### src/rtl/kb_scr_host.sv
// kb_scr_host: terminal-side peer of the keyboard/screen driver.
// Key bytes go out through a strobe/ack handshake; screen bytes are acked and buffered.
module kb_scr_host #(
  parameter int DEPTH   = 4,
  parameter int TIMEOUT = 255
) (
  input  logic                     clk,
  input  logic                     rst,
  output logic [7:0]               data_o,
  input  logic [7:0]               data_i,
  output logic [1:0]               control_o,
  input  logic [1:0]               control_i,
  input  logic                     kb_valid,
  input  logic [7:0]               kb_data,
  output logic                     kb_ready,
  output logic                     scr_valid,
  output logic [7:0]               scr_data,
  input  logic                     scr_ready,
  output logic                     kb_timeout,
  output logic [$clog2(DEPTH):0]   kb_count,
  output logic [$clog2(DEPTH):0]   scr_count
);

  localparam int AW = $clog2(DEPTH);
  localparam int CW = AW + 1;
  localparam int TW = $clog2(TIMEOUT + 1);
  localparam logic [CW-1:0] FULL = CW'(DEPTH);
  localparam logic [TW-1:0] TMAX = TW'(TIMEOUT);

  typedef enum logic [1:0] {
    TX_IDLE,
    TX_STROBE,
    TX_RELEASE
  } tx_state_t;

  typedef enum logic {
    RX_IDLE,
    RX_ACK
  } rx_state_t;

  logic [7:0]    r_kb_mem [DEPTH];
  logic [AW-1:0] r_kb_wr;
  logic [AW-1:0] r_kb_rd;
  logic [CW-1:0] r_kb_cnt;
  logic          w_kb_full;
  logic          w_kb_empty;
  logic          w_kb_push;
  logic          w_kb_pop;
  logic [7:0]    w_kb_head;

  logic [7:0]    r_scr_mem [DEPTH];
  logic [AW-1:0] r_scr_wr;
  logic [AW-1:0] r_scr_rd;
  logic [CW-1:0] r_scr_cnt;
  logic          w_scr_full;
  logic          w_scr_empty;
  logic          w_scr_push;
  logic          w_scr_pop;
  logic          w_scr_space;

  tx_state_t     r_tx_st;
  tx_state_t     w_tx_nxt;
  logic          r_wen;
  logic          w_wen_nxt;
  logic [7:0]    r_data;
  logic [7:0]    w_data_nxt;
  logic [TW-1:0] r_timer;
  logic [TW-1:0] w_timer_nxt;
  logic [TW-1:0] w_timer_inc;
  logic          r_timeout;
  logic          w_timeout_nxt;
  logic          w_tx_pop;

  rx_state_t     r_rx_st;
  rx_state_t     w_rx_nxt;
  logic          r_rok;
  logic          w_rok_nxt;
  logic          w_rx_push;

  assign w_kb_full  = (r_kb_cnt == FULL);
  assign w_kb_empty = (r_kb_cnt == '0);
  assign w_kb_head  = r_kb_mem[r_kb_rd];
  assign w_kb_pop   = w_tx_pop & ~w_kb_empty;
  // A pop in the same cycle frees the slot a full-FIFO push needs.
  assign w_kb_push  = kb_valid & (~w_kb_full | w_kb_pop);

  assign w_scr_full  = (r_scr_cnt == FULL);
  assign w_scr_empty = (r_scr_cnt == '0);
  assign w_scr_pop   = scr_ready & ~w_scr_empty;
  assign w_scr_space = ~w_scr_full | w_scr_pop;
  assign w_scr_push  = w_rx_push;

  assign kb_ready   = ~w_kb_full;
  assign kb_count   = r_kb_cnt;
  assign scr_valid  = ~w_scr_empty;
  assign scr_data   = r_scr_mem[r_scr_rd];
  assign scr_count  = r_scr_cnt;
  assign kb_timeout = r_timeout;
  assign data_o     = r_data;
  assign control_o  = {r_wen, r_rok};

  always_ff @(posedge clk) begin
    if (w_kb_push) r_kb_mem[r_kb_wr] <= kb_data;
    if (w_scr_push) r_scr_mem[r_scr_wr] <= data_i;
  end

  always_ff @(posedge clk) begin
    if (rst) begin
      r_kb_wr  <= '0;
      r_kb_rd  <= '0;
      r_kb_cnt <= '0;
    end else begin
      if (w_kb_push) r_kb_wr <= r_kb_wr + 1'b1;
      if (w_kb_pop) r_kb_rd <= r_kb_rd + 1'b1;
      unique case ({w_kb_push, w_kb_pop})
        2'b10:   r_kb_cnt <= r_kb_cnt + 1'b1;
        2'b01:   r_kb_cnt <= r_kb_cnt - 1'b1;
        default: r_kb_cnt <= r_kb_cnt;
      endcase
    end
  end

  always_ff @(posedge clk) begin
    if (rst) begin
      r_scr_wr  <= '0;
      r_scr_rd  <= '0;
      r_scr_cnt <= '0;
    end else begin
      if (w_scr_push) r_scr_wr <= r_scr_wr + 1'b1;
      if (w_scr_pop) r_scr_rd <= r_scr_rd + 1'b1;
      unique case ({w_scr_push, w_scr_pop})
        2'b10:   r_scr_cnt <= r_scr_cnt + 1'b1;
        2'b01:   r_scr_cnt <= r_scr_cnt - 1'b1;
        default: r_scr_cnt <= r_scr_cnt;
      endcase
    end
  end

  always_ff @(posedge clk) begin
    if (rst) begin
      r_tx_st   <= TX_IDLE;
      r_wen     <= 1'b0;
      r_data    <= 8'h00;
      r_timer   <= '0;
      r_timeout <= 1'b0;
    end else begin
      r_tx_st   <= w_tx_nxt;
      r_wen     <= w_wen_nxt;
      r_data    <= w_data_nxt;
      r_timer   <= w_timer_nxt;
      r_timeout <= w_timeout_nxt;
    end
  end

  // write_ok is active-low: 0 means the driver took the byte.
  always_comb begin
    w_tx_nxt      = r_tx_st;
    w_wen_nxt     = r_wen;
    w_data_nxt    = r_data;
    w_timer_nxt   = r_timer;
    w_timeout_nxt = r_timeout;
    w_tx_pop      = 1'b0;
    w_timer_inc   = r_timer + 1'b1;
    unique case (r_tx_st)
      TX_IDLE: begin
        if (!w_kb_empty) begin
          w_data_nxt  = w_kb_head;
          w_wen_nxt   = 1'b1;
          w_timer_nxt = '0;
          w_tx_nxt    = TX_STROBE;
        end
      end
      TX_STROBE: begin
        if (!control_i[0]) begin
          w_wen_nxt   = 1'b0;
          w_tx_pop    = 1'b1;
          w_timer_nxt = '0;
          w_tx_nxt    = TX_RELEASE;
        end else if (w_timer_inc == TMAX) begin
          w_timeout_nxt = 1'b1;
          w_wen_nxt     = 1'b0;
          w_tx_pop      = 1'b1;
          w_timer_nxt   = '0;
          w_tx_nxt      = TX_IDLE;
        end else begin
          w_timer_nxt = w_timer_inc;
        end
      end
      TX_RELEASE: begin
        if (control_i[0]) begin
          w_timer_nxt = '0;
          w_tx_nxt    = TX_IDLE;
        end else if (w_timer_inc == TMAX) begin
          w_timeout_nxt = 1'b1;
          w_timer_nxt   = '0;
          w_tx_nxt      = TX_IDLE;
        end else begin
          w_timer_nxt = w_timer_inc;
        end
      end
      default: begin
        w_wen_nxt   = 1'b0;
        w_timer_nxt = '0;
        w_tx_nxt    = TX_IDLE;
      end
    endcase
  end

  always_ff @(posedge clk) begin
    if (rst) begin
      r_rx_st <= RX_IDLE;
      r_rok   <= 1'b0;
    end else begin
      r_rx_st <= w_rx_nxt;
      r_rok   <= w_rok_nxt;
    end
  end

  // read_en is active-low; one push per low phase.
  always_comb begin
    w_rx_nxt  = r_rx_st;
    w_rok_nxt = r_rok;
    w_rx_push = 1'b0;
    unique case (r_rx_st)
      RX_IDLE: begin
        if (!control_i[1] && w_scr_space) begin
          w_rx_push = 1'b1;
          w_rok_nxt = 1'b1;
          w_rx_nxt  = RX_ACK;
        end
      end
      RX_ACK: begin
        if (control_i[1]) begin
          w_rok_nxt = 1'b0;
          w_rx_nxt  = RX_IDLE;
        end
      end
      default: begin
        w_rok_nxt = 1'b0;
        w_rx_nxt  = RX_IDLE;
      end
    endcase
  end

endmodule

### config.mk
export PLATFORM = ihp-sg13g2
export DESIGN_NAME = kb_scr_host
export DESIGN_NICKNAME = d
export VERILOG_FILES = /design/src/rtl/kb_scr_host.sv
export SDC_FILE = /design/constraint.sdc
export NUM_CORES = 1
export LEC_CHECK = 0
export BUFFER_PORTS_ARGS = -buffer_cell sg13g2_buf_1
export CAP_MARGIN = 25
export CELL_PAD_IN_SITES_DETAIL_PLACEMENT = 0
export CELL_PAD_IN_SITES_GLOBAL_PLACEMENT = 1
export CORE_ASPECT_RATIO = 0.6
export CORE_MARGIN = 20
export CORE_UTILIZATION = 44
export CTS_CLUSTER_DIAMETER = 150
export DETAILED_ROUTE_END_ITERATION = 6
export GPL_ROUTABILITY_DRIVEN = 0
export HOLD_SLACK_MARGIN = 0.12
export PLACE_DENSITY = 0.76
export SETUP_SLACK_MARGIN = 0.05
export SLEW_MARGIN = 20
export SYNTH_ARGS = -nofsm -noshare
export SYNTH_HDL_FRONTEND = slang
export SYNTH_SLANG_ARGS = --single-unit
### constraint.sdc
create_clock -name clk -period 1.3 [get_ports clk]
set_input_delay 0 -clock clk [delete_from_list [all_inputs] [get_ports clk]]
set_output_delay 0 -clock clk [all_outputs]
set_load 0.02 [all_outputs]
* Word level (Yosys, flattened, before mapping)
Memories as Yosys holds them, arrays and structs flattened. A register that Yosys moved wholly into a read port is not among the register bits.
Cells that the tools add are included.
** Word-level totals
- Input port bits :: 22
- Flip-flop bits (word level) :: 28
- Memories :: 2
- Bits in writable memories :: 64
- Word-level logic and storage cells :: 97
** Cells by class
- Add/sub/neg operators :: 9
- Bitwise operators :: 11
- Mux-type cells :: 36
- Eq/ne operators :: 15
- Reductions and logical operators :: 12
** Memory list
- r_kb_mem :: words 4, bits a word 8, read ports 1, clocked after Yosys merged registers in 1, write ports 1, RTL line 41 : logic [7:0] r_kb_mem [DEPTH];
- r_scr_mem :: words 4, bits a word 8, read ports 1, clocked after Yosys merged registers in 1, write ports 1, RTL line 51 : logic [7:0] r_scr_mem [DEPTH];
** Operators by type and width (number)
- 8-bit two-way mux :: 4
- 8-bit one-hot mux with 3 select lines :: 1
- 1-bit two-way mux :: 18
- 2-bit two-way mux :: 6
- 3-bit one-hot mux with 2 select lines :: 2
- 2-bit != test (second input constant) :: 5
- 2-bit by 1-bit adder with 2-bit output (second input constant) :: 4
- 8-bit by 1-bit adder with 8-bit output (second input constant) :: 1
- 8-bit == test (second input constant) :: 1
- 3-bit by 1-bit adder with 3-bit output (second input constant) :: 2
- 2-bit by 1-bit == test with 1-bit output (second input constant) :: 3
- 2-bit == test (second input constant) :: 3
- 3-bit == test (second input constant) :: 2
- 3-bit zero test :: 2
- 1-bit inverter :: 6
- 1-bit one-hot mux with 2 select lines :: 3
- 2-bit one-hot mux with 3 select lines :: 1
- 3-bit AND reduction :: 2
- 2-bit nonzero test :: 3
- 3-bit by 1-bit subtractor with 3-bit output (second input constant) :: 2
- 2-bit AND reduction :: 2
- 1-bit bitwise AND :: 3
- 3-bit != test (second input constant) :: 1
- 1-bit one-hot mux with 3 select lines :: 1
- other kinds (4) :: 5

* Logic depth before layout (Yosys ltp)
Gate-level depths: netlist (run 1).
- Depth in word-level cells :: 10
- Depth in mapped cells :: 9
- Depth with buffers taken out :: 5

* Worst setup path after synthesis (run 1)
No wires, ideal clock.
- Kind :: flip-flop to flip-flop
- Start point :: register r_timer[1]
- End point :: memory r_kb_mem[1][0]
- Buffers on the path :: 4
- Cell stages (with the launch flop) :: 10
- Arrival :: 1145 ps
- Setup slack :: 38 ps
- Path through :: dfrbpq_1 > buf_8 > nand4_1 > or3_1 > buf_4 > a221oi_1 > buf_2 > nand3_1 > buf_4 > mux2_1
** Between the ends
- Cells in the longest elaborated chain, start to end :: 10
** Ends and longest elaborated chain
- start, declared :: RTL line 67 : logic [TW-1:0] r_timer;
- start signal, assigned :: RTL line 150 : r_timer <= w_timer_nxt;
- 8-bit by 1-bit adder with 8-bit output :: RTL line 163 : w_timer_inc = r_timer + 1'b1;
- 8-bit == test :: RTL line 179 : end else if (w_timer_inc == TMAX) begin
- 1-bit two-way mux :: RTL line 179
- 1-bit two-way mux :: RTL line 174 : if (!control_i[0]) begin
- 1-bit two-way mux :: RTL line 164 : unique case (r_tx_st)
- 1-bit bitwise AND :: RTL line 83 : assign w_kb_pop = w_tx_pop & ~w_kb_empty;
- 1-bit bitwise OR :: RTL line 85 : assign w_kb_push = kb_valid & (~w_kb_full | w_kb_pop);
- 1-bit bitwise AND :: RTL line 85
- 1-bit two-way mux :: RTL line 103 : if (w_kb_push) r_kb_mem[r_kb_wr] <= kb_data;
- 1-bit two-way mux (implied by the code) :: RTL line 103
- end, declared :: RTL line 41
Every way passes these cells.

* Final worst setup path (run 1)
- Start point :: register r_timer[5]
- End point :: memory r_kb_mem[1][4]
Same word-level chain as after synthesis.

==> summary.md, run 1 <==
| Metric | Value |
|---|---|
| Crit path capture type | `flop` |
| Fin. max-slew vios | `0` |
| Total grt overflow | `0` |
| Cells after Synth | `407` |
| Power density cells | `822 nW/um^2` |
| Antenna cells | `0` |
| Final Skew | `0.00714 ns` |
| Yosys warns | `1` |
| Port buffer count | `48` |
| FF/Latch Area | `5000 sq um` |
| Fillers | `976` |
| Die width | `223 um` |
| Post-route ant nets | `0` |
| Layout net count | `641` |
| Count of cell types in the netlist | `31` |
| Compound-Gate Fraction of Synth Area | `0.0493` |
| Largest net degree at the start of global routing | `17` |
| Initial antenna violation count | `0` |
| Crit-path leading delay family | `simple AND/OR/NAND/NOR gates` |
| Startpoint types | `flop` |
| Share of layout cells above drive strength 1 | `0.0638` |
| Largest family of logic cells by synthesized area | `multiplexers` |
| Core area | `19,300 sq um` |
| Via-to-Cell Ratio | `5.40` |
| Unrepaired setup endpoints after global routing | `yes` |
| Bufs on Longest Clock Path | `2` |
| Cts bufs inserted | `17` |
| Placed cells | `570` |
| Fmax | `0.792 GHz` |
| Simple-gate share of the synthesized area | `0.118` |
| CTS Sinks | `102` |
| Area occupied by multi-input gates | `3480 sq um` |
| Status | `complete, but fails checks` |
| Worst-Skew Late Latency | `0.30 ns` |
| Drt total wl | `14.3 mm` |
| Sequential share of power | `0.585` |
| Seq/Total Area, Yosys | `0.565` |
| Vias in the first global route | `3,732` |
| Largest stage delay on the critical path | `0.20 ns` |
| Final min period | `1.26 ns` |
| Pre-Repair DR Iteration Count | `4` |
| Min-Delay Path Class | `flop to flop` |
| Critical path's slowest cell | `dfrbpq_1` |
| Mux contribution to synthesized area | `0.202` |
| Fin. Hold Viols | `0` |
| P&R area growth vs syn | `27.3%` |
| Worst path bufs/invs | `2` |
| Synthesized area | `8840 sq um` |
| DRT iter0 DRCs | `175` |
| Die area | `33,400 sq um` |
| Clock network power share | `0.300` |
| WL per Instance | `22.9 um` |
| Total number of vias | `3,386` |
| Final Util | `0.583` |
| Setup_tns | `0 ns` |
| # H-tree levels | `4` |
| Endpoints failing setup | `0` |
| Sw frac | `0.175` |
| Worst path arrival time | `1.44 ns` |
| # Taps | `0` |
| CTS root buffer | `buf_8` |
| Net Sw Power | `1.62 mW` |
| Kind of critical path | `flop to flop` |
| Max-fanout violation count | `1` |
| Mean Syn Cell Area | `21.7 sq um` |
| Total chip power | `9.25 mW` |
| Global-route wire length before repair | `23.3 mm` |
| Crit path max fanout | `7` |
| #FFs+latches synth | `102` |
| Sequence of cells on the critical path | `nand2_1 -> or3_1 -> a221oi_1 -> buf_2 -> nand3_1 -> buf_4 -> mux2_1` |
| Data required, critical path | `1.48 ns` |
| Pint | `7.64 mW` |
| Total track usage | `0.0604` |
| DRC errors left | `0` |
| CTS clk-pin slew, worst paths | `0.03 ns` |
| Logic gate share of total power | `0.115` |
| Final std cells w/o fill | `627` |
| Period Utilization, post-route | `0.971` |
| Xor and xnor area share after synthesis | `0.0214` |
| Peak supply drop | `14,100 uV` |
| Max Cap Viol | `0` |
| Violated checks | `fanout limit` |
| Leak pwr | `579 nW` |
| Row cnt | `28` |
| Worst-margin pin slew | `0.279 ns` |
| CTS tree | `built` |
| # IOs | `49` |
| Starting density of the core | `0.458` |
| HPWL Detailed | `11.0 mm` |
| Die height | `150 um` |
| Max-slew headroom | `0.889` |
-- area by class of cell --
cell class | count | share of cell area
Clock buffer | 17 | 0.0666
Multi-Input combinational cell | 259 | 0.310
Timing Repair Buffer | 127 | 0.104
Sequential cell | 102 | 0.444
Tie cell | 102 | 0.0658
Clock inverter | 10 | 0.00484
Inverter | 10 | 0.00484
-- final timing paths --
kind,startpoint,endpoint,slack (ns),cells past startpoint
worst max-delay path,r_timer[5]$_SDFFE_PP0P_,r_kb_mem[1][4]$_DFFE_PP_,0.04,7
worst min-delay path,r_rok$_SDFFE_PP0P_,r_rok$_SDFFE_PP0P_,0.30,2
worst max register to register,r_timer[5]$_SDFFE_PP0P_,r_kb_mem[1][4]$_DFFE_PP_,0.04,7
worst min register to register,r_rok$_SDFFE_PP0P_,r_rok$_SDFFE_PP0P_,0.30,2
-- state kept, by name (all words and copies together) (netlist names), named ones only --
| register | cells |
|---|---|
| r_kb_mem | 32 |
| r_kb_wr | 2 |
| r_rx_st | 1 |
| r_tx_st | 2 |
| r_scr_rd | 2 |
| r_wen | 1 |
| r_kb_rd | 2 |
| r_timer | 8 |
| r_rok | 1 |
| kb_count | 3 |
| r_scr_wr | 2 |
| r_scr_mem | 32 |
| data_o | 8 |
| scr_count | 3 |
| kb_timeout | 1 |
-- synthesized netlist by cell type --
cell type	count	area share
dfrbpq_1	102	0.57
mux2_1	65	0.13
nand2_1	29	0.024
nor2_1	28	0.023
a21oi_1	26	0.027
buf_1	25	0.021
mux4_1	16	0.069
nand3_1	13	0.013
o21ai_1	12	0.012
nor3_1	11	0.011
inv_1	10	0.0062
xor2_1	8	0.013
buf_4	6	0.0099
or2_1	6	0.0062
and2_1	5	0.0051
nor2b_1	5	0.0051
or3_1	5	0.0072
xnor2_1	5	0.0082
a21o_1	4	0.0057
nand4_1	4	0.0049
nor4_1	4	0.0049
buf_2	3	0.0031
nand2b_1	3	0.0031
nand3b_1	3	0.0043
a221oi_1	2	0.0033
and3_1	2	0.0029
a22oi_1	1	0.0012
buf_8	1	0.0027
nand2b_2	1	0.0016
or4_1	1	0.0016
tiehi	1	0.00082
-- cells in the final DEF (no fill, tap or decap), types with 6 or more instances in the layout --
cell / n
o21ai_1: 12
buf_16: 16
dlygate4sd3_1: 22
a21oi_1: 25
nand2_1: 28
mux2_1: 65
tiehi: 102
or2_1: 6
buf_1: 88
inv_1: 20
nand3_1: 13
mux4_1: 16
nor3_1: 11
xor2_1: 8
dfrbpq_1: 101
buf_2: 13
nor2_1: 28
-- stage by stage --
| step | cell area [sq um] | hold slack [ns] | setup slack [ns] |
|---|---|---|---|
| floorplan | 9570 | 0.0587 | 0.0376 |
| global placement | 10000 | 0.199 | 0.0221 |
| detailed placement | 10000 | 0.196 | -0.00683 |
| CTS | 11200 | 0.285 | 0.0283 |
| global route | 11300 | 0.292 | -0.122 |
| finish | 11300 | 0.300 | 0.0380 |
-- kinds of logic after synthesis --
logic type	Yosys count
other cells	1
flops	102
simple gates	120
xor+xnor	13
buf+inv	45
mux	81
compound gates	45
-- power by group through the flow --
stage                     sequential [mW]  combinational [mW]  clock, mW
after CTS                            5.42                1.07       2.83
final                                5.41                1.07       2.77
after detailed placement             5.46                1.02          0
after global placement               5.45               0.996          0
after floorplan                      5.37               0.784          0
after global routing                 5.46                1.17       2.94
-- worst register-to-register path: stages, from the launching register on --
cell and delay [ns]:
dfrbpq_1 0.20, nand2_1 0.11, or3_1 0.19, a221oi_1 0.13
buf_2 0.13, nand3_1 0.11, buf_4 0.13, mux2_1 0.14
-- layer usage --
layer   track usage  vias to the layer above  routed length (um)
Metal5            0                        -                   0
Metal4            0                        0                  43
Metal3        0.106                       14                6830
Metal2        0.139                     1519                7450
Metal1            -                     1853                   -
-- timing repair --
item	CTS	global route
endpoints found under the setup margin	39	45
pin swaps	5	1
hold buffers	22	0
endpoints found under the hold margin	80	0
setup buffers	4	4
gates resized for setup	2	9
(Power assumes the default switching activity.)
==> run 2: changes to the inputs <==
ABC_AREA = 1   (was unset)
CORE_UTILIZATION = 42   (was 44)
SLEW_MARGIN = 40   (was 20)
==> summary.md, run 2 <==
| Metric | Value |
|---|---|
| Status | `complete, but fails checks` |
| Violated checks | `fanout limit, setup timing` |
| # Taps | `0 (unchanged)` |
| Max Cap Viol | `0 (unchanged)` |
| Total grt overflow | `0 (unchanged)` |
| Fmax | `0.704 GHz (-11%)` |
| Total number of vias | `4,034 (+19%)` |
| Clock network power share | `0.290 (-0.010)` |
| Leak pwr | `565 nW (-2.4%)` |
| Yosys warns | `1 (unchanged)` |
| Cts bufs inserted | `17 (unchanged)` |
| Bufs on Longest Clock Path | `2 (unchanged)` |
| Design area | `11,500 sq um (+2.4%)` |
| CTS Sinks | `102 (unchanged)` |
| # IOs | `49 (unchanged)` |
| Metal4 WL | `139 um (+220%)` |
| # H-tree levels | `4 (unchanged)` |
| P&R area growth vs syn | `32.7%` |
| Port buffer count | `48 (unchanged)` |
| Data required, critical path | `1.46 ns (-0.02 ns)` |
| Fin. max-slew vios | `0 (unchanged)` |
| #FFs+latches synth | `102 (unchanged)` |
| WL per Instance | `20.4 um (-11%)` |
| Initial antenna violation count | `0 (unchanged)` |
| CTS tree | `built` |
| Prevailing post-synth register cell | `dfrbpq_1` |
| Net Sw Power | `2.14 mW (+32%)` |
| Final min period | `1.42 ns (+0.159 ns)` |
| Fin worst setup slack | `-0.121 ns (-0.159 ns)` |
| R2R Path End | `r_kb_mem[0][3]$_DFFE_PP_` |
| Area after DPL | `10,100 sq um (+1.5%)` |
| Peak supply drop | `12,500 uV (-11%)` |
| Metal3 wire length | `8.16 mm (+19%)` |
| Top-count cell post-synth | `nand2_1` |
| Layout net count | `797 (+24%)` |
| DRT Metal2 WL | `7.76 mm (+4.1%)` |
| Antenna cells | `0 (unchanged)` |
| Die height | `151 um (+1.1%)` |
| Fillers | `1,095 (+12%)` |
| Fin. Hold Viols | `0 (unchanged)` |
| Worst Reg-to-Reg Cells | `14 (+7)` |
| Worst-Skew Late Latency | `0.30 ns (about the same)` |
| Top post-synthesis cells by count | `nand2_1, dfrbpq_1, o21ai_1, inv_1, a21oi_1` |
| Core area | `19,600 sq um (+1.6%)` |
| Share of layout cells above drive strength 1 | `0.0990 (+0.0352)` |
| Power density cells | `859 nW/um^2 (+4.5%)` |
| Startpoint types | `flop` |
| Endpoints failing setup | `38 (+38)` |
| Global-route wire length before repair | `25.8 mm (+11%)` |
| CTS clk-pin slew, worst paths | `0.03 ns (about the same)` |
| Pre-Repair DR Iteration Count | `4 (unchanged)` |
| Top cells by area, synth | `dfrbpq_1, nand2_1, o21ai_1` |
| Most common cell after layout, fill and taps aside | `tiehi` |
| Final Skew | `0.00495 ns (-0.00219 ns)` |
| Worst-margin pin slew | `0.303 ns (+0.0239 ns)` |
| Area occupied by multi-input gates | `3180 sq um (-8.8%)` |
| Row cnt | `28 (unchanged)` |
| Cells after Synth | `537 (+32%)` |
| Pint | `7.76 mW (+1.6%)` |
| Biggest regs | `r_kb_mem (32), r_scr_mem (32)` |
| DRC errors left | `0 (unchanged)` |
| Max-fanout violation count | `1 (unchanged)` |
| CTS root buffer | `buf_8` |
| Die area | `34,100 sq um (+2.3%)` |
| Seq/Total Area, Yosys | `0.576 (+0.0102)` |
| Hold Startpoint | `control_i[0]` |
| Min-Delay Path Class | `primary input to flop` |
| Sw frac | `0.216 (+0.0417)` |
| Mean Syn Cell Area | `16.2 sq um (-26%)` |
| Logic gate share of total power | `0.154 (+0.039)` |
| Die width | `226 um (+1.2%)` |
| Starting density of the core | `0.443 (-0.0151)` |
| Drt total wl | `16.1 mm (+12%)` |
| Unrepaired setup endpoints after global routing | `yes` |
| Period Utilization, post-route | `1.09 (+0.123)` |
| Via-to-Cell Ratio | `5.12 (-5.2%)` |
| Vias in the first global route | `4,338 (+16%)` |
| Sequential share of power | `0.556 (-0.029)` |
| FF/Latch Area | `5000 sq um (about the same)` |
| Count of cell types in the netlist | `27 (-13%)` |
| Post-route ant nets | `0 (unchanged)` |
| WHS Path Cells | `7 (+5)` |
| Max-slew headroom | `0.879 (-0.00955)` |
| Worst path arrival time | `1.59 ns (+0.15 ns)` |
| Total track usage | `0.0637 (+0.00338)` |
| Launch point of the worst path | `r_timer[1]$_SDFFE_PP0P_` |
| Synthesized area | `8680 sq um (-1.8%)` |
| Crit path max fanout | `8 (+1)` |
| RR Startpoint | `r_timer[1]$_SDFFE_PP0P_` |
| Synth top area share | `0.576 (+0.0102)` |
| Largest net degree at the start of global routing | `17 (unchanged)` |
| Most frequent cells in the layout | `tiehi, dfrbpq_1, buf_1, nand2_1, o21ai_1` |
| Setup_tns | `-3.60 ns (-3.60 ns)` |
| Crit path capture type | `flop` |
| DRT iter0 DRCs | `146 (-17%)` |
| Kind of critical path | `flop to flop` |
| Area leader, netlist | `dfrbpq_1` |
| HPWL Detailed | `12.4 mm (+13%)` |
| FF-to-FF setup slack | `-0.12 ns (-0.16 ns)` |
| Hold endpoint | `kb_count[1]$_SDFFE_PP0P_` |
==> run 2: cells by family after synthesis <==
| kind of cell | after synthesis | synth area share |
|---|---|---|
| other | 1 | 0.000836 |
| xor gates and xnor gates | 5 | 0.00836 |
| muxes | 8 | 0.0167 |
| and+or+nand+nor | 193 | 0.178 |
| AOI/OAI and AO/OA | 144 | 0.155 |
| buffers and inverters | 84 | 0.0656 |
| DFF | 102 | 0.576 |
==> run 2: area by class of cell <==
type / instances / area share
Clock buffer: 22 / 0.0682
Clock inverter: 10 / 0.00473
Inverter: 58 / 0.0285
Multi-Input combinational cell: 350 / 0.276
Sequential cell: 102 / 0.434
Tie cell: 102 / 0.0643
Timing Repair Buffer: 144 / 0.124
==> run 2: worst max-delay path by stage <==
stage                                    end  slack (ns)  cells after the start
global route        r_kb_mem[0][3]$_DFFE_PP_       -0.27                     14
detailed placement  r_kb_mem[0][3]$_DFFE_PP_       -0.15                     14
floorplan           r_kb_mem[3][0]$_DFFE_PP_       -0.04                     13
global placement    kb_count[2]$_SDFFE_PP0P_       -0.08                     13
CTS                 r_kb_mem[2][2]$_DFFE_PP_       -0.14                     13
finish              r_kb_mem[0][3]$_DFFE_PP_       -0.12                     14
==> run 2: per-stage QoR <==
step | setup WS, ns | utilization | cells | hold WS (ns) | power, mW
2_1_floorplan | -0.0356 | - | 638 | 0.0587 | 6.44
3_3_place_gp | -0.0762 | 0.518 | 730 | 0.154 | 6.93
3_5_place_dp | -0.148 | 0.518 | 730 | 0.162 | 6.99
4_1_cts | -0.141 | 0.582 | 787 | 0.235 | 9.94
5_1_grt | -0.270 | 0.587 | 788 | 0.243 | 10.3
6_report | -0.121 | 0.587 | 788 | 0.250 | 9.90
==> run 2: power by group through the flow <==
stage	combinational, mW	sequential, mW	clock, mW
floorplan	0.949	5.49	0
global placement	1.41	5.52	0
detailed placement	1.46	5.54	0
CTS	1.51	5.50	2.92
global route	1.73	5.55	3.03
finish	1.52	5.50	2.87
==> run 2: layer usage <==
metal,track usage,vias up,share of wire
Metal5,0,-,0
Metal3,0.118,23,0.51
Metal1,-,2240,-
Metal4,0,0,0.0087
Metal2,0.139,1771,0.48
==> run 2: critical path, stage by stage (launching register included) <==
cell and delay (ns):
dfrbpq_2 0.19, nand2_2 0.06, nor3_2 0.13, nand4_1 0.14, nand2_2 0.07, nand2_2 0.06, nand2_2 0.04, nand2_2 0.05
nand2_2 0.04, nand2_2 0.07, inv_2 0.05, nand3_1 0.09, buf_4 0.11, buf_8 0.08, o21ai_1 0.09
==> run 2: timing repair <==
item / 4_1_cts / 5_1_grt
endpoints found under the hold margin: 78 / 0
setup buffers: 2 / 3
pin swaps: 2 / 4
gates resized for setup: 9 / 24
setup endpoints to repair: 43 / 72
hold buffers: 23 / 0
==> run 3: changes to the inputs <==
CORE_UTILIZATION = 47   (was 42)
PLACE_DENSITY = 0.87   (was 0.76)
clock period = 1.4 ns   (was 1.3 ns; I/O delays follow)
==> summary.md, run 3 (synthesized netlist as in run 2, its figures left out) <==
| Metric | Value |
|---|---|
| Status | `complete, but fails checks` |
| Violated checks | `fanout limit, setup timing` |
| Row cnt | `27 (-3.6%)` |
| Fmax | `0.688 GHz (-2.3%)` |
| CTS Sinks | `102 (unchanged)` |
| Endpoints failing setup | `28 (-26%)` |
| Cts bufs inserted | `17 (unchanged)` |
| Die height | `145 um (-4.0%)` |
| Largest net degree at the start of global routing | `17 (unchanged)` |
| Max-fanout violation count | `1 (unchanged)` |
| CTS root buffer | `buf_8` |
| Fin. Hold Viols | `0 (unchanged)` |
| Worst-margin pin slew | `0.329 ns (+0.0253 ns)` |
| Total track usage | `0.0694 (+0.00566)` |
| Die area | `31,300 sq um (-8.3%)` |
| Port buffer count | `48 (unchanged)` |
| Starting density of the core | `0.486 (+0.0428)` |
| Sequence of cells on the critical path | `buf_1 -> inv_1 -> nand3_1 -> nor2_1 -> nor2b_2 -> nand2_2 -> nand2_2 -> nand2_2 -> nand2_2 -> nand2_2 -> nor2_2 -> nand2_2 -> buf_8 -> o21ai_1` |
| Worst path bufs/invs | `3 (unchanged)` |
| Critical path's slowest cell | `dfrbpq_2` |
| Setup_tns | `-0.597 ns (+3.01 ns)` |
| # IOs | `49 (unchanged)` |
| Final min period | `1.45 ns (+0.0329 ns)` |
| Final std cells w/o fill | `784 (-0.51%)` |
| Total number of vias | `4,044 (+0.25%)` |
| Hold Startpoint | `kb_valid` |
| HPWL Detailed | `11.9 mm (-3.7%)` |
| Pre-Repair DR Iteration Count | `4 (unchanged)` |
| Final Skew | `0.00475 ns (-0.000196 ns)` |
| Most common cell after layout, fill and taps aside | `tiehi` |
| DRC errors left | `0 (unchanged)` |
| Largest stage delay on the critical path | `0.19 ns (about the same)` |
| Placed cells | `713 (-2.3%)` |
| Share of layout cells above drive strength 1 | `0.103 (+0.00433)` |
| Launch point of the worst path | `r_timer[0]$_SDFFE_PP0P_` |
| Vias in the first global route | `4,277 (-1.4%)` |
| Worst-Skew Late Latency | `0.30 ns (about the same)` |
| Global-route wire length before repair | `25.3 mm (-1.8%)` |
| Initial antenna violation count | `0 (unchanged)` |
| CTS tree | `built` |
| Drt total wl | `15.8 mm (-1.4%)` |
| Total grt overflow | `0 (unchanged)` |
| Unrepaired setup endpoints after global routing | `yes` |
| DRT iter0 DRCs | `157 (+7.5%)` |
| WL per Instance | `20.2 um (-0.92%)` |
| Area after DPL | `9930 sq um (-2.1%)` |
| # Taps | `0 (unchanged)` |
| # H-tree levels | `4 (unchanged)` |
| Leak pwr | `470 nW (-17%)` |
| Antenna cells | `0 (unchanged)` |
| Design area | `11,500 sq um (about the same)` |
| Crit path top cell by count | `nand2_2` |
| Data required, critical path | `1.55 ns (+0.09 ns)` |
| Power density cells | `794 nW/um^2 (-7.5%)` |
| Crit path max fanout | `8 (unchanged)` |
| Die width | `215 um (-4.5%)` |
| Max-slew headroom | `0.869 (-0.0101)` |
| Max Cap Viol | `0 (unchanged)` |
| RR Startpoint | `r_timer[0]$_SDFFE_PP0P_` |
| CTS clk-pin slew, worst paths | `0.03 ns (about the same)` |
| Layout net count | `793 (-0.50%)` |
| Crit path capture type | `flop` |
| P&R area growth vs syn | `32.7% (about the same)` |
| Most frequent cells in the layout | `tiehi, dfrbpq_1, buf_1, nand2_1, o21ai_1` |
| Fin worst setup slack | `-0.0543 ns (+0.0671 ns)` |
| Core area | `17,900 sq um (-8.8%)` |
| Via-to-Cell Ratio | `5.16 (+0.76%)` |
| Final Util | `0.644 (+0.0567)` |
| Period Utilization, post-route | `1.04 (-0.0546)` |
| Kind of critical path | `flop to flop` |
| Post-route ant nets | `0 (unchanged)` |
| Crit-path leading delay family | `simple AND/OR/NAND/NOR gates` |
| Worst path arrival time | `1.61 ns (+0.02 ns)` |
| Pre-CTS setup slack | `-0.147 ns (+0.00157 ns)` |
| Fin. max-slew vios | `0 (unchanged)` |
| Startpoint types | `flop` |
| Min-Delay Path Class | `primary input to flop` |
| Bufs on Longest Clock Path | `2 (unchanged)` |
| Biggest regs | `r_kb_mem (32), r_scr_mem (32)` |
| Peak supply drop | `9430 uV (-25%)` |
run 3: cell types whose count changed in the layout (fill, tap and decap cells not counted), sizes merged:
cell	change
buf	-3
dlygate4sd3	-1
run 3: what timing repair did:
item / in CTS / in global routing
hold buffers: 22 / 0
hold endpoints to repair: 81 / 0
setup buffers: 11 / 9
gates resized for setup: 23 / 28
pin swaps: 8 / 9
endpoints found under the setup margin: 38 / 74
run 3: layout make-up:
class / instances / area (sq um)
Clock inverter: 10 / 54.4
Sequential cell: 102 / 5000
Multi-Input combinational cell: 350 / 3200
Timing Repair Buffer: 140 / 1410
Tie cell: 102 / 740
Clock buffer: 22 / 786
Fill cell: 887 / 6360
Inverter: 58 / 325
run 3: worst paths after layout:
| check | to | slack [ns] | depth (start not counted) |
|---|---|---|---|
| worst max register to register | r_kb_mem[3][6]$_DFFE_PP_ | -0.05 | 14 |
| worst max-delay path | r_kb_mem[3][6]$_DFFE_PP_ | -0.05 | 14 |
| worst min register to register | r_kb_mem[2][3]$_DFFE_PP_ | 0.29 | 2 |
| worst min-delay path | r_kb_wr[0]$_SDFFE_PP0P_ | 0.14 | 7 |
run 3: stage by stage:
| stage | hold slack, ns | power [mW] |
|---|---|---|
| floorplan | 0.0587 | 5.98 |
| global placement | 0.157 | 6.36 |
| detailed placement | 0.162 | 6.43 |
| CTS | 0.129 | 9.17 |
| global route | 0.162 | 9.53 |
| finish | 0.139 | 9.15 |
run 3: where the power goes:
group,switching (mW),internal (mW)
combinational,0.850,0.549
sequential,0.249,4.86
clock,0.873,1.77
total,1.97,7.18
run 3: layer usage:
metal	up-vias	wire, um	GRT usage
Metal5	-	0	0
Metal2	1755	8010	0.157
Metal3	56	7550	0.123
Metal4	0	261	0
Metal1	2233	-	-
run 3: tightest hold or removal path: stages:
cell and delay [ns]:
buf_1 0.09, nand2_2 0.06, inv_2 0.03, buf_1 0.06
buf_1 0.06, nor2_1 0.05, nor3_1 0.03
